==> src/rtl/fp_pkg.sv <==
// rtl/fp_pkg.sv - shared FP widths, unpacked operand type and unpack helpers
package fp_pkg;

   localparam int EXP_W = 8;
   localparam int MAN_W = 23;
   localparam int GRS_W = 3;
   localparam int ADD_W = 1 + 1 + MAN_W + GRS_W;
   localparam int OP_W  = 1 + EXP_W + MAN_W;
   localparam int BIAS  = 127;
   localparam int SH_W  = $clog2(ADD_W);

   typedef struct packed {
      logic             sign;
      logic [EXP_W-1:0] exp;
      logic             hidden;
      logic [MAN_W-1:0] frac;
   } fp_op_t;

   function automatic fp_op_t fp_unpack(input logic [OP_W-1:0] v);
      fp_op_t op;
      op.sign   = v[OP_W-1];
      op.exp    = v[OP_W-2:MAN_W];
      op.frac   = v[MAN_W-1:0];
      op.hidden = |op.exp;
      return op;
   endfunction

   // Denormals share the exponent of the smallest normal.
   function automatic logic [EXP_W-1:0] eff_exp(input fp_op_t op);
      return op.hidden ? op.exp : EXP_W'(1);
   endfunction

   function automatic logic is_special(input fp_op_t op);
      return &op.exp;
   endfunction

   function automatic logic is_zero(input fp_op_t op);
      return ~|op.exp & ~|op.frac;
   endfunction

   function automatic logic [ADD_W-1:0] addend(input fp_op_t op);
      return {1'b0, op.hidden, op.frac, {GRS_W{1'b0}}};
   endfunction

endpackage

==> src/rtl/fp_sticky_shifter.sv <==
// rtl/fp_sticky_shifter.sv - right shift with sticky OR of lost bits, clamped amount
module fp_sticky_shifter
   import fp_pkg::*;
(
   input  logic [ADD_W-1:0] data_i,
   input  logic [EXP_W-1:0] shamt_i,
   output logic [ADD_W-1:0] data_o
);

   localparam logic [EXP_W-1:0] CLAMP = EXP_W'(ADD_W - 1);

   logic [SH_W-1:0]  sh;
   logic [ADD_W-1:0] lost_mask;
   logic             sticky;

   always_comb begin
      sh        = shamt_i[SH_W-1:0];
      lost_mask = ~({ADD_W{1'b1}} << sh);
      sticky    = |(data_i & lost_mask);
      // Beyond ADD_W-1 every bit lands in the sticky position.
      if (shamt_i >= CLAMP) begin
         data_o = {{(ADD_W-1){1'b0}}, |data_i};
      end else begin
         data_o = (data_i >> sh) | {{(ADD_W-1){1'b0}}, sticky};
      end
   end

endmodule

==> src/rtl/fp_align_stage.sv <==
// rtl/fp_align_stage.sv - two-stage operand order/align pipeline feeding the CLA adder
module fp_align_stage
   import fp_pkg::*;
(
   input  logic             clk,
   input  logic             rst,
   input  logic             in_valid,
   output logic             in_ready,
   input  logic [OP_W-1:0]  in_a,
   input  logic [OP_W-1:0]  in_b,
   output logic             out_valid,
   input  logic             out_ready,
   output logic [ADD_W-1:0] out_mant_l,
   output logic [ADD_W-1:0] out_mant_s,
   output logic             out_cin,
   output logic             out_eff_sub,
   output logic             out_sign,
   output logic [EXP_W-1:0] out_exp,
   output logic             out_special
);

   logic             s1_valid_q, s2_valid_q;
   logic             s1_adv, s2_adv;

   fp_op_t           op_a, op_b;
   fp_op_t           s1_l_d, s1_s_d, s1_l_q, s1_s_q;
   logic [EXP_W-1:0] s1_dist_d, s1_dist_q;
   logic             s1_eff_sub_d, s1_eff_sub_q;
   logic             s1_special_d, s1_special_q;

   logic [ADD_W-1:0] ms_shifted;
   logic [ADD_W-1:0] mant_l_d, mant_s_d, mant_l_q, mant_s_q;
   logic             eff_sub_q, sign_q, special_q;
   logic [EXP_W-1:0] exp_q;

   assign s2_adv   = ~s2_valid_q | out_ready;
   assign s1_adv   = ~s1_valid_q | s2_adv;
   assign in_ready = s1_adv;

   always_comb begin
      op_a = fp_unpack(in_a);
      op_b = fp_unpack(in_b);
      // Ties keep A as the larger so the result sign follows A.
      if ({op_a.exp, op_a.frac} >= {op_b.exp, op_b.frac}) begin
         s1_l_d = op_a;
         s1_s_d = op_b;
      end else begin
         s1_l_d = op_b;
         s1_s_d = op_a;
      end
      s1_dist_d    = eff_exp(s1_l_d) - eff_exp(s1_s_d);
      s1_eff_sub_d = op_a.sign ^ op_b.sign;
      s1_special_d = is_special(op_a) | is_special(op_b);
   end

   fp_sticky_shifter u_shifter (
      .data_i  (addend(s1_s_q)),
      .shamt_i (s1_dist_q),
      .data_o  (ms_shifted)
   );

   assign mant_l_d = addend(s1_l_q);
   assign mant_s_d = s1_eff_sub_q ? ~ms_shifted : ms_shifted;

   always_ff @(posedge clk) begin
      if (rst) begin
         s1_valid_q   <= 1'b0;
         s1_l_q       <= '0;
         s1_s_q       <= '0;
         s1_dist_q    <= '0;
         s1_eff_sub_q <= 1'b0;
         s1_special_q <= 1'b0;
         s2_valid_q   <= 1'b0;
         mant_l_q     <= '0;
         mant_s_q     <= '0;
         eff_sub_q    <= 1'b0;
         sign_q       <= 1'b0;
         exp_q        <= '0;
         special_q    <= 1'b0;
      end else begin
         if (s1_adv) begin
            s1_valid_q <= in_valid;
            if (in_valid) begin
               s1_l_q       <= s1_l_d;
               s1_s_q       <= s1_s_d;
               s1_dist_q    <= s1_dist_d;
               s1_eff_sub_q <= s1_eff_sub_d;
               s1_special_q <= s1_special_d;
            end
         end
         if (s2_adv) begin
            s2_valid_q <= s1_valid_q;
            if (s1_valid_q) begin
               mant_l_q  <= mant_l_d;
               mant_s_q  <= mant_s_d;
               eff_sub_q <= s1_eff_sub_q;
               sign_q    <= s1_l_q.sign;
               exp_q     <= s1_l_q.exp;
               special_q <= s1_special_q;
            end
         end
      end
   end

   assign out_valid   = s2_valid_q;
   assign out_mant_l  = mant_l_q;
   assign out_mant_s  = mant_s_q;
   assign out_cin     = eff_sub_q;
   assign out_eff_sub = eff_sub_q;
   assign out_sign    = sign_q;
   assign out_exp     = exp_q;
   assign out_special = special_q;

endmodule

==> config.mk <==
export PLATFORM = ihp-sg13g2
export DESIGN_NAME = fp_align_stage
export DESIGN_NICKNAME = d
export VERILOG_FILES = /design/src/rtl/fp_pkg.sv /design/src/rtl/fp_sticky_shifter.sv /design/src/rtl/fp_align_stage.sv
export SDC_FILE = /design/constraint.sdc
export NUM_CORES = 1
export LEC_CHECK = 0
export BUFFER_PORTS_ARGS = -buffer_cell sg13g2_buf_4
export CORE_MARGIN = 20
export CORE_UTILIZATION = 45
export CTS_CLUSTER_SIZE = 4
export DETAILED_ROUTE_END_ITERATION = 16
export PLACE_DENSITY_LB_ADDON = 0.12
export SLEW_MARGIN = 25
export SYNTH_ARGS = -nofsm -noshare
export SYNTH_HDL_FRONTEND = slang
export SYNTH_SLANG_ARGS = --single-unit
==> constraint.sdc <==
create_clock -name clk -period 5.05 [get_ports clk]
set_input_delay 1.01 -clock clk [delete_from_list [all_inputs] [get_ports clk]]
set_output_delay 1.01 -clock clk [all_outputs]
set_load 0.02 [all_outputs]
## After elaboration in Yosys (flattened, before gate mapping)

Cells that the tools add are included.

| word-level totals | value |
|---|---|
| input bits | 68 |
| output and inout bits | 70 |
| flip-flop bits (word level) | 132 |
| logic and storage cells | 46 |

| cells by class | value |
|---|---|
| bitwise logic cells | 10 |
| magnitude comparators | 2 |
| muxes and demuxes | 6 |
| reductions and logical operators | 8 |
| add/sub/neg operators | 1 |
| shifts and indexed selects | 2 |

Operator list:

| kind | count |
|---|---|
| $mux 28 | 2 |
| $not 28->28 | 2 |
| $mux 33 | 1 |
| $mux 32 | 1 |
| $ge 31x31->1 | 1 |
| $and 27x28->28 | 1 |
| $or 28x1->28 | 1 |
| $reduce_or 28->1 | 1 |
| $shl 28x5->28 const A | 1 |
| $shr 27x5->28 | 1 |
| $reduce_or 24->1 | 1 |
| $mux 8 | 2 |
| $reduce_and 8->1 | 2 |
| $reduce_or 8->1 | 2 |
| $ge 8x5->1 const B | 1 |
| $sub 8x8->8 | 1 |
| $reduce_and 2->1 | 2 |
| $or 1x1->1 | 3 |
| $not 1->1 | 2 |
| $xor 1x1->1 | 1 |

## Depth between registers and ports, before layout

Gate-level depths: netlist (run 1).

| logic depth | value |
|---|---|
| depth in word-level cells | 8 |
| depth in mapped cells | 15 |
| gate-level depth less buffers | 11 |

## Cells and area by module

Synthesis (run 1) repeated with hierarchy kept, for this count alone.

| second synthesis, totals | value |
|---|---|
| cell total of the unflattened synthesis | 1161 |
| area total of the unflattened synthesis | 17316.0 um^2 |

Modules (own cells, without submodules):

| module | sequential area each (um^2) | cells each | instances | area an instance (um^2) |
|---|---|---|---|---|
| fp_align_stage | 6466.5 | 907 | 1 | 13990.7 |
| fp_sticky_shifter | 0.0 | 254 | 1 | 3325.3 |

## Worst setup path after synthesis (run 1)

No wires, ideal clock.

| timing | value |
|---|---|
| path kind | input -> register |
| from | in in_a[25] |
| to | reg s1_dist_q[6] |
| stages | 14 |
| arrival time | 2.551 ns |
| setup time | 0.126 ns |
| required time | 4.924 ns |
| path buffers | 3 |
| path slack | 2.373 ns |
| cells stage by stage | buf_16 -> xnor2_1 -> and3_1 -> buf_8 -> nand4_1 -> or2_1 -> o21ai_1 -> a221oi_1 -> buf_4 -> mux2_2 -> a221oi_1 -> nand3b_1 -> mux2_1 -> nor3_2 |

| on the way | value |
|---|---|
| longest elaborated chain between the ends | 4 |
| elaborated cells between the ends (all ways) | 7 |
| those cells by class | 1 x add/sub; 1 x order compare; 4 x mux; 1 x reduce/logical |

RTL lines:

| item | RTL line | RTL |
|---|---|---|
| from (decl) | fp_align_stage.sv:9 | `input logic [OP_W-1:0] in_a,` |
| $ge 31x31->1 or $reduce_or 8->1 (tied branches) | fp_align_stage.sv:44, fp_pkg.sv:24 |  |
| $mux 33 or $mux 32 (tied branches) | fp_align_stage.sv:44 | `if ({op_a.exp, op_a.frac} >= {op_b.exp, op_b.frac}) begin` |
| $mux 8 | fp_pkg.sv:30 | `return op.hidden ? op.exp : EXP_W'(1);` |
| $sub 8x8->8 (*) | fp_align_stage.sv:51 | `s1_dist_d = eff_exp(s1_l_d) - eff_exp(s1_s_d);` |
| to (signal assigned) | fp_align_stage.sv:86 | `s1_dist_q <= s1_dist_d;` |
| to (decl) | fp_align_stage.sv:27 | `logic [EXP_W-1:0] s1_dist_d, s1_dist_q;` |

Every way passes the cells marked *; elsewhere a longest branch is shown, timed or not.
A chain may end at the register's enable or synchronous reset.

## Worst setup path after layout (run 1)

| timing | value |
|---|---|
| from | in in_b[28] |
| to | reg s1_dist_q[4] |

| on the way | value |
|---|---|
| longest elaborated chain between the ends | 4 |
| elaborated cells between the ends (all ways) | 7 |
| those cells by class | 1 x add/sub; 1 x order compare; 4 x mux; 1 x reduce/logical |

RTL lines:

| item | RTL line | RTL |
|---|---|---|
| from (decl) | fp_align_stage.sv:10 | `input logic [OP_W-1:0] in_b,` |
| $ge 31x31->1 or $reduce_or 8->1 (tied branches) | fp_align_stage.sv:44, fp_pkg.sv:24 |  |
| $mux 33 or $mux 32 (tied branches) | fp_align_stage.sv:44 |  |
| $mux 8 | fp_pkg.sv:30 |  |
| $sub 8x8->8 (*) | fp_align_stage.sv:51 |  |

Marks and branches as above.

==> qor.txt, run 1 <==
status: finished, violations left
failing checks: fanout limit
Worst Setup Start Kind: primary input
Yosys cell types: 42
Cell Rows: 50
cell area after layout: 20990 µm²
Layout area overhead: 23.49%
Int Pwr: 0.002687 W
clock sinks: 131
die area: 54930 µm²
Ports: 138
Seq/Total Area, Yosys: 0.3775
number of global-route vias before repair: 9378
Setup violations, final: 0
flops & latches, synth: 131
P_leak: 1100 nW
wire length per cell: 25.83 µm
tap cells: 0
critical path required time: 5.29 ns
pin count of the biggest net entering global routing: 17
GPL Wtd Cong: 0.5593
Hold Crit Class: flop to flop
Buffers & Inverters on Critical Path: 3
area leader, netlist: dfrbpq_1
register share of total power: 0.446
Clk pwr share: 0.386
CTS tree: done
top cells by area, synth: dfrbpq_1 38%, nor2_1 9.5%, mux2_1 9.3%, nand2_1 6.1%, nor3_1 5.8%
ANT nets after route: 0
Achievable Freq: 343.0 MHz
peak supply drop: 9877 µV
Die Y-Extent: 234.4 µm
Reg clk slew, reported paths: 0.02 ns
CP cell instances: buf_4, buf_1, nand2b_1, o21ai_1, o21ai_1, nor2_1, or2_2, a221oi_1, buf_1, mux2_2, and2_1, a221oi_1, xnor2_1, a21oi_1
Num CTS Buffers: 49
fraction of layout cells with a size suffix above 1: 0.1298
Yosys top cell area share: 0.3775
Final Util: 0.5728
dpl cells: 1473
final cell count without fillers: 1525
I/O Buffers: 133
CTS Root Cell: buf_8
Avg Cell Area, Syn: 13.97 µm²
post-route minimum period: 2.915 ns
DRT Pass-1 Iters: 5
Final #Nets: 1592
max-cap viol count: 0
Clock Skews: 0.006968 ns
NetSw: 0.0007524 W
DRC: 0
switch share: 0.2187
Vias/cell: 5.798
cts-stage hold buffer count: 0
Yosys warnings: 1
max_slew headroom: 0.8376
Max Slew Vio Count: 0
CTS H-Tree Depth: 5
Starting Density: 0.4639
Top Family by Delay on Critical Path: compound AO/OA/AOI/OAI gates
Worst Path Arrival: 3.15 ns
Placed Instance Area: 19470 µm²
final WL: 39400 µm
CP Capture Type: flop
RSZ-0062 raised after global routing: no
Comb pwr share: 0.169
DR vias: 8842
initial antenna violation count: 0
core area: 36650 µm²
Pwr per Cell Area: 163.9 nW/µm²
Crit Path Max Fanout: 8
diode count: 0
max-fanout violation count: 1
initial DRC count: 440
Post-Route Setup TNS: 0 ns
Clock Latency Late Sink: 0.37 ns
Post-Syn Instances: 1217
Crit Path Class: primary input to flop
clk buf depth: 3
postcts setup bufs: 0
Final HPWL DP: 32020 µm
Post-CTS Resized: 0
Hold Vio Cnt, Final: 0
global route overflow: 0
slowest stage delay, CP: 0.36 ns
Period Utilization, post-route: 0.5773
CP max-delay cell: a221oi_1
first-pass GRT wire length: 61260 µm
Total Routing Usage GR: 0.09563
Syn Std Cell Area: 17000 µm²
worst slew pin tran: 0.4073 ns
die width: 234.4 µm
per-stage QoR:
stage,setup WS (ns),hold slack [ns],total power (W)
6_report,2.135,0.2953,0.003441
5_1_grt,2.006,0.3105,0.003575
4_1_cts,2.172,0.2950,0.003452
3_5_place_dp,1.782,0.2905,0.002120
3_3_place_gp,1.857,0.2889,0.002117
2_1_floorplan,2.373,0.2729,0.001947
state kept, by name, summed over array words and instances (netlist names):
signal and count:
out_mant_s 28, out_sign 1, s1_special_q 1, out_mant_l 24
mant_l_d 24, s1_s_q 24, s1_eff_sub_q 1, out_special 1
s1_dist_q 8, out_exp 8, s1_l_q 9, out_valid 1
s1_valid_q 1
layout by cell type (no fill, tap or decap), types with 20 or more instances in the layout:
cell        n
inv_1      28
nand2b_1   25
dfrbpq_1  131
mux2_1     87
o21ai_1    75
a21oi_1    88
tiehi     131
buf_8      33
xnor2_1    20
buf_1     107
buf_4     133
nor2b_1    35
xor2_1     24
nor2_1    222
nand2_1   144
nor3_1    108
path summary, 6_finish.rpt:
path	startpoint	endpoint	slack, ns	depth (start not counted)
worst max-delay path	in_b[28]	s1_dist_q[4]	2.13	14
worst min-delay path	s1_l_q[26]	out_exp[2]	0.30	2
worst max register to register	s1_dist_q[1]	out_mant_s[0]	2.89	14
worst min register to register	s1_l_q[26]	out_exp[2]	0.30	2
Yosys cell counts, drive strengths merged:
master,n
or3,1
buf,117
mux4,2
nor2,222
a21o,6
dfrbpq,131
a22oi,12
or2,7
nand4,14
nand2b,28
xor2,24
nor3,109
o21ai,75
nor4,13
nand3b,3
or4,1
tiehi,1
inv,27
nand2,145
and3,2
nand3,10
a221oi,8
a21oi,90
and2,20
tielo,1
mux2,91
nor2b,35
xnor2,20
and4,2
layer usage:
layer	track usage	vias to the layer above	wire length (µm)
Metal5	0	-	23
Metal4	0	2	832
Metal3	0.1744	173	19850
Metal2	0.2112	4020	18690
Metal1	-	4647	-
power by group through the flow:
stage          registers [W]  clock network (W)  logic (W)
3_3_place_gp         0.00154                  0   0.000574
6_report             0.00153            0.00133   0.000581
4_1_cts              0.00153            0.00134   0.000580
3_5_place_dp         0.00154                  0   0.000577
2_1_floorplan        0.00153                  0   0.000413
5_1_grt              0.00154            0.00139   0.000641
area by class of cell:
class                      instances  area [µm²]
multi-input combinational        940        9219
fill                            2080       15660
inverter                          27       150.6
sequential                       131        6418
clock inverter                     3       16.33
clock buffer                      49        1504
timing repair buffer             240        2707
tie                              135       979.8
logic make-up (layout without fill, tap and decap cells):
| logic type | count (synthesis) | after routing | synth area share |
|---|---|---|---|
| compound gates | 191 | 191 | 0.1077 |
| xor+xnor | 44 | 44 | 0.03757 |
| buf+inv | 144 | 319 | 0.07940 |
| flops | 131 | 131 | 0.3775 |
| mux | 93 | 93 | 0.1020 |
| other cells | 2 | 135 | 0.0008538 |
| simple gates | 612 | 612 | 0.2950 |
worst min-delay path: stages, from the launching register on:
cell and delay [ns]:
dfrbpq_1 0.17, nand2_1 0.03, a21oi_1 0.05
Note: power is estimated with default switching activity, not from simulation.
==> inputs of run 2 (changes only) <==
ABC_AREA = 1   (was unset)
clock period = 2.8 ns   (was 5.05 ns; I/O delays follow)
==> qor.txt, run 2 <==
Num CTS Buffers: 49 (unchanged)
Reg clk slew, reported paths: 0.02 ns (about the same)
Placed Instance Area: 18530 µm² (-4.9%)
CTS Root Cell: buf_8
core area: 33530 µm² (-8.5%)
Hold Vio Cnt, Final: 0 (unchanged)
Yosys warnings: 1 (unchanged)
Clock Skews: 0.009727 ns (+0.002759 ns)
post-route minimum period: 2.287 ns
cts-stage hold buffer count: 0 (unchanged)
Post-CTS Resized: 0 (unchanged)
global route overflow: 0 (unchanged)
Final HPWL DP: 30550 µm (-4.6%)
commonest cells in the netlist: 203 x a21oi_1, 192 x nand2_1, 173 x o21ai_1
peak supply drop: 22030 µV (+120%)
diode count: 0 (unchanged)
Post-Route Setup TNS: 0 ns (unchanged)
Int Pwr: 0.004750 W (+77%)
number of global-route vias before repair: 9243 (-1.4%)
CTS H-Tree Depth: 5 (unchanged)
DRC: 0 (unchanged)
Clock Latency Late Sink: 0.38 ns (about the same)
Max Slew Vio Count: 0 (unchanged)
Die Y-Extent: 225.2 µm (-3.9%)
initial antenna violation count: 0 (unchanged)
Pwr per Cell Area: 305.0 nW/µm² (+86%)
Layout area overhead: 29.87%
Crit Path Class: primary input to flop
count leader, synth: a21oi_1
tap cells: 0 (unchanged)
die width: 225.2 µm (-3.9%)
flip-flop count of the largest register after layout: 28 (unchanged)
CP Capture Type: flop
Setup violations, final: 0 (unchanged)
Crit path top cell by count: nand2_2
Synth Flop Type: dfrbpq_1
clock sinks: 131 (unchanged)
Total Power: 0.006114 W (+78%)
Yosys top cell area share: 0.4158 (+0.03833)
Crit Path Max Fanout: 7 (-1)
pin count of the biggest net entering global routing: 17 (unchanged)
top cells by area, synth: dfrbpq_1 42%, a21oi_1 12%, o21ai_1 10%, nand2_1 9.0%, inv_1 5.0%
Total Routing Usage GR: 0.09983 (+0.004202)
Hold Crit Class: flop to flop
GPL Wtd Cong: 0.5259 (-6.0%)
Final #Nets: 1629 (+2.3%)
CP max-delay cell: xnor2_1
clk buf depth: 3 (unchanged)
Post-Syn Instances: 1212 (-0.41%)
RSZ-0062 raised after global routing: no
most frequent cells in the layout: 203 x a21oi_1, 192 x nand2_1, 173 x o21ai_1
fraction of layout cells with a size suffix above 1: 0.1319 (+0.002046)
Buffers & Inverters on Critical Path: 2 (-1)
DR vias: 9114 (+3.1%)
NetSw: 0.001363 W (+81%)
max-cap viol count: 0 (unchanged)
postcts setup bufs: 0 (unchanged)
Hold WS: 0.2864 ns (-0.008884 ns)
cell area after layout: 20050 µm² (-4.5%)
commonest non-fill, non-tap cell in the layout: a21oi_1
Comb pwr share: 0.154 (-0.015)
area leader, netlist: dfrbpq_1
Cell Rows: 48 (-4.0%)
slowest stage delay, CP: 0.19 ns (-0.17 ns)
die area: 50720 µm² (-7.7%)
ANT nets after route: 0 (unchanged)
Starting Density: 0.4603 (-0.003526)
status: finished, violations left
CP cell instances: buf_4, xnor2_1, nand4_1, nor4_2, nor2b_2, nand2_2, nand2_2, buf_1, mux2_1, nand3_1, nand3_1, nand3_1, nand2_2, nand2_2, nand2_2, nand2_2, nor2b_2, nor2b_2
register share of total power: 0.453 (+0.007)
Avg Cell Area, Syn: 12.74 µm² (-8.8%)
worst slew pin tran: 0.3440 ns (-0.06333 ns)
switch share: 0.2230 (+0.004310)
max-fanout violation count: 1 (unchanged)
Layout fillers: 1921 (-7.6%)
critical path required time: 3.06 ns (-2.23 ns)
DRT Pass-1 Iters: 5 (unchanged)
Worst Path Arrival: 2.54 ns (-0.61 ns)
Achievable Freq: 437.3 MHz
Top Family by Delay on Critical Path: simple AND/OR/NAND/NOR gates
Ports: 138 (unchanged)
Worst Setup Start Kind: primary input
failing checks: fanout limit
flops & latches, synth: 131 (unchanged)
first-pass GRT wire length: 59280 µm (-3.2%)
Yosys cell types: 32 (-24%)
max_slew headroom: 0.8628 (+0.02526)
final WL: 37610 µm (-4.5%)
Clk pwr share: 0.393 (+0.007)
wire length per cell: 24.07 µm (-6.8%)
Syn Std Cell Area: 15440 µm² (-9.2%)
Final Util: 0.5978 (+0.02501)
initial DRC count: 540 (+23%)
Seq/Total Area, Yosys: 0.4158 (+0.03833)
CTS tree: done
Period Utilization, post-route: 0.8167
P_leak: 951.3 nW (-14%)
I/O Buffers: 133 (unchanged)
Vias/cell: 5.835 (+0.63%)
## run 2: changes by cell type after synthesis, sizes merged, moves of 16 or more
cell   change
a21oi    +114
a22oi     +31
and2      -16
buf       -31
inv      +121
mux2      -86
nand2     +57
nand3     +25
nor2     -149
nor2b     -27
nor3      -99
o21ai     +98
xor2      -21
## run 2: cells by family after synthesis
logic type	count (synthesis)	share of synthesized area
AO/OA/AOI/OAI	430	0.2611
XOR/XNOR	8	0.007524
buffers and inverters	234	0.09593
flip-flops	131	0.4158
multiplexers	5	0.005878
other	2	0.0009405
AND/OR/NAND/NOR	402	0.2128
## run 2: worst paths after layout
path | from | endpoint | slack (ns) | cells past startpoint
setup / recovery | in_a[28] | s1_dist_q[6] | 0.51 | 18
hold / removal | out_exp[5] | out_exp[5] | 0.29 | 2
setup reg to reg | s1_dist_q[0] | out_mant_s[0] | 0.80 | 12
hold reg to reg | out_exp[5] | out_exp[5] | 0.29 | 2
## run 2: per-layer routing
| metal | vias to the layer above | GRT usage | wire length (µm) |
|---|---|---|---|
| Metal4 | 4 | 0.005091 | 1674 |
| Metal1 | 4721 | - | - |
| Metal2 | 4131 | 0.2487 | 19410 |
| Metal3 | 258 | 0.1560 | 16480 |
| Metal5 | - | 0.0002042 | 37 |
## run 2: final cells by class
| class | count | area [µm²] | area share |
|---|---|---|---|
| multi-input combinational | 845 | 7523 | 0.3753 |
| sequential | 131 | 6418 | 0.3201 |
| timing repair buffer | 251 | 2789 | 0.1391 |
| clock buffer | 49 | 1504 | 0.07504 |
| tie | 135 | 979.8 | 0.04888 |
| inverter | 148 | 816.5 | 0.04073 |
| clock inverter | 3 | 16.33 | 0.0008146 |
## run 2: power by group through the flow
stage | clock network (W) | logic, W | registers, W
finish | 0.00240 | 0.000939 | 0.00277
global route | 0.00252 | 0.00105 | 0.00278
CTS | 0.00243 | 0.000931 | 0.00277
detailed placement | 0 | 0.000926 | 0.00279
global placement | 0 | 0.000917 | 0.00279
floorplan | 0 | 0.000570 | 0.00280
## run 2: worst register-to-register path, stage delays in order (launching register included)
cell and delay [ns]:
dfrbpq_1 0.25, buf_1 0.12, buf_1 0.16, buf_1 0.19, buf_1 0.18, mux2_1 0.20
a21oi_1 0.11, o21ai_1 0.08, a221oi_1 0.15, nand2_1 0.08, o21ai_1 0.18, nand2b_1 0.12
a21oi_1 0.06
## run 2: through the flow
stage	instances	setup WS, ns
2_1_floorplan	1345	0.4668
3_5_place_dp	1510	0.1763
4_1_cts	1562	0.5699
3_3_place_gp	1510	0.2510
6_report	1562	0.5132
5_1_grt	1562	0.4011
==> inputs of run 3 (changes only) <==
ABC_AREA = 0   (was 1)
clock period = 2.3 ns   (was 2.8 ns; I/O delays follow)
==> qor.txt, run 3 (synthesized netlist as in run 1, its figures left out) <==
Hold Crit Class: primary input to flop
ANT nets after route: 0 (unchanged)
area of the multi-input gates: 9219 µm² (+23%)
Layout area overhead: 27.28%
failing checks: fanout limit
I/O Buffers: 133 (unchanged)
DR vias: 9109 (-0.055%)
Final HPWL DP: 33070 µm (+8.2%)
register share of total power: 0.442 (-0.011)
Period Utilization, post-route: 0.8616
number of global-route vias before repair: 9536 (+3.2%)
Clock Latency Late Sink: 0.37 ns (about the same)
Clock Skews: 0.008201 ns (-0.001525 ns)
fraction of layout cells with a size suffix above 1: 0.1366 (+0.004737)
Setup violations, final: 0 (unchanged)
CTS tree: done
Comb pwr share: 0.176 (+0.022)
max_slew headroom: 0.8431 (-0.01975)
critical path required time: 2.54 ns (-0.52 ns)
die width: 234.4 µm (+4.1%)
die area: 54930 µm² (+8.3%)
DRC: 0 (unchanged)
Vias/cell: 5.682 (-2.6%)
Worst Setup Start Kind: primary input
diode count: 0 (unchanged)
Placed Instance Area: 20120 µm² (+8.6%)
global route overflow: 0 (unchanged)
Pwr per Cell Area: 351.9 nW/µm² (+15%)
Post-CTS Resized: 0 (unchanged)
Final #Nets: 1670 (+2.5%)
flip-flop count of the largest register after layout: 28 (unchanged)
CTS H-Tree Depth: 5 (unchanged)
worst slew pin tran: 0.3935 ns (+0.04953 ns)
Final Util: 0.5904 (-0.007439)
P_leak: 1061 nW (+12%)
Total Routing Usage GR: 0.09705 (-0.002778)
max-fanout violation count: 1 (unchanged)
most frequent cells in the layout: 222 x nor2_1, 164 x buf_1, 144 x nand2_1
status: finished, violations left
Hold Vio Cnt, Final: 0 (unchanged)
Reg clk slew, reported paths: 0.02 ns (about the same)
CP Capture Type: flop
core area: 36650 µm² (+9.3%)
pin count of the biggest net entering global routing: 17 (unchanged)
peak supply drop: 6812 µV (-69%)
CTS Root Cell: buf_8
Int Pwr: 0.005944 W (+25%)
clk buf depth: 3 (unchanged)
Layout fillers: 2069 (+7.7%)
DRT Pass-1 Iters: 4 (-1)
switch share: 0.2194 (-0.003567)
Worst Path Arrival: 2.22 ns (-0.32 ns)
commonest non-fill, non-tap cell in the layout: nor2_1
initial DRC count: 426 (-21%)
Achievable Freq: 504.6 MHz
Starting Density: 0.4639 (+0.003526)
tap cells: 0 (unchanged)
post-route minimum period: 1.982 ns
RSZ-0062 raised after global routing: no
initial antenna violation count: 0 (unchanged)
Max Slew Vio Count: 0 (unchanged)
Die Y-Extent: 234.4 µm (+4.1%)
Num CTS Buffers: 49 (unchanged)
Clk pwr share: 0.382 (-0.011)
Register Area: 6418 µm² (unchanged)
final cell count without fillers: 1603 (+2.6%)
postcts setup bufs: 0 (unchanged)
Ports: 138 (unchanged)
clock sinks: 131 (unchanged)
max-cap viol count: 0 (unchanged)
final WL: 40290 µm (+7.1%)
dpl cells: 1551 (+2.7%)
NetSw: 0.001671 W (+23%)
cell area after layout: 21640 µm² (+7.9%)
cts-stage hold buffer count: 0 (unchanged)
Crit Path Class: primary input to flop
wire length per cell: 25.14 µm (+4.4%)
Crit Path Max Fanout: 8 (+1)
Cell Rows: 50 (+4.2%)
GPL Wtd Cong: 0.5605 (+6.6%)
Total Power: 0.007616 W (+25%)
first-pass GRT wire length: 61880 µm (+4.4%)
run 3: cell count changes in the layout (fill, tap and decap cells not counted), sizes merged, moves of 27 or more:
| cell | previous run | this run |
|---|---|---|
| buf | 300 | 367 |
| o21ai | 173 | 75 |
| nand2 | 202 | 145 |
| a22oi | 43 | 12 |
| inv | 151 | 30 |
| a21oi | 204 | 90 |
| nor2b | 8 | 35 |
| nor2 | 73 | 222 |
| mux2 | 5 | 91 |
| nor3 | 10 | 109 |
run 3: area by class of cell:
class / instances / area share
Clock buffer: 49 / 0.06951
Multi-Input combinational cell: 940 / 0.4260
Clock inverter: 3 / 0.0007547
Inverter: 27 / 0.006960
Tie cell: 135 / 0.04528
Sequential cell: 131 / 0.2966
Timing Repair Buffer: 318 / 0.1549
run 3: final timing paths:
kind                                 endpoint  cells after the start          from  slack [ns]
worst max register to register  out_mant_s[4]                     13  s1_dist_q[1]        0.40
worst min-delay path               s1_valid_q                      3      in_valid        0.29
worst max-delay path              mant_l_d[3]                     15       in_b[4]        0.32
worst min register to register  out_mant_l[5]                      2   mant_l_d[5]        0.29
run 3: per-layer routing:
layer,up-vias,part of all wire,wire length [µm],GRT usage
Metal2,4139,0.48,19430,0.2148
Metal4,2,0.021,827,0.0009584
Metal1,4817,-,-,-
Metal3,151,0.50,20020,0.1760
Metal5,-,0.00040,16,0
run 3: critical path, cell delays in order:
cell and delay [ns]:
buf_4 0.07, nor2b_1 0.11, a221oi_1 0.05, a221oi_1 0.14, a21oi_2 0.10, or3_1 0.19
a221oi_1 0.16, buf_4 0.16, buf_1 0.11, buf_8 0.10, buf_1 0.16, nor2_1 0.06
nor3_1 0.18, buf_2 0.13, nor3_1 0.03
run 3: stage by stage:
step	hold WS [ns]	setup TNS, ns	setup slack (ns)
2_1_floorplan	0.2729	0	0.1726
3_3_place_gp	0.2844	-0.03416	-0.03416
3_5_place_dp	0.2905	-0.03231	-0.03231
4_1_cts	0.2550	0	0.3401
5_1_grt	0.2544	0	0.1787
6_report	0.2882	0	0.3183
run 3: power by group through the flow:
| stage | sequential [W] | clock (W) | combinational (W) |
|---|---|---|---|
| CTS | 0.00337 | 0.00293 | 0.00133 |
| detailed placement | 0.00339 | 0 | 0.00132 |
| global route | 0.00338 | 0.00305 | 0.00147 |
| global placement | 0.00339 | 0 | 0.00131 |
| finish | 0.00337 | 0.00291 | 0.00134 |
| floorplan | 0.00337 | 0 | 0.000907 |
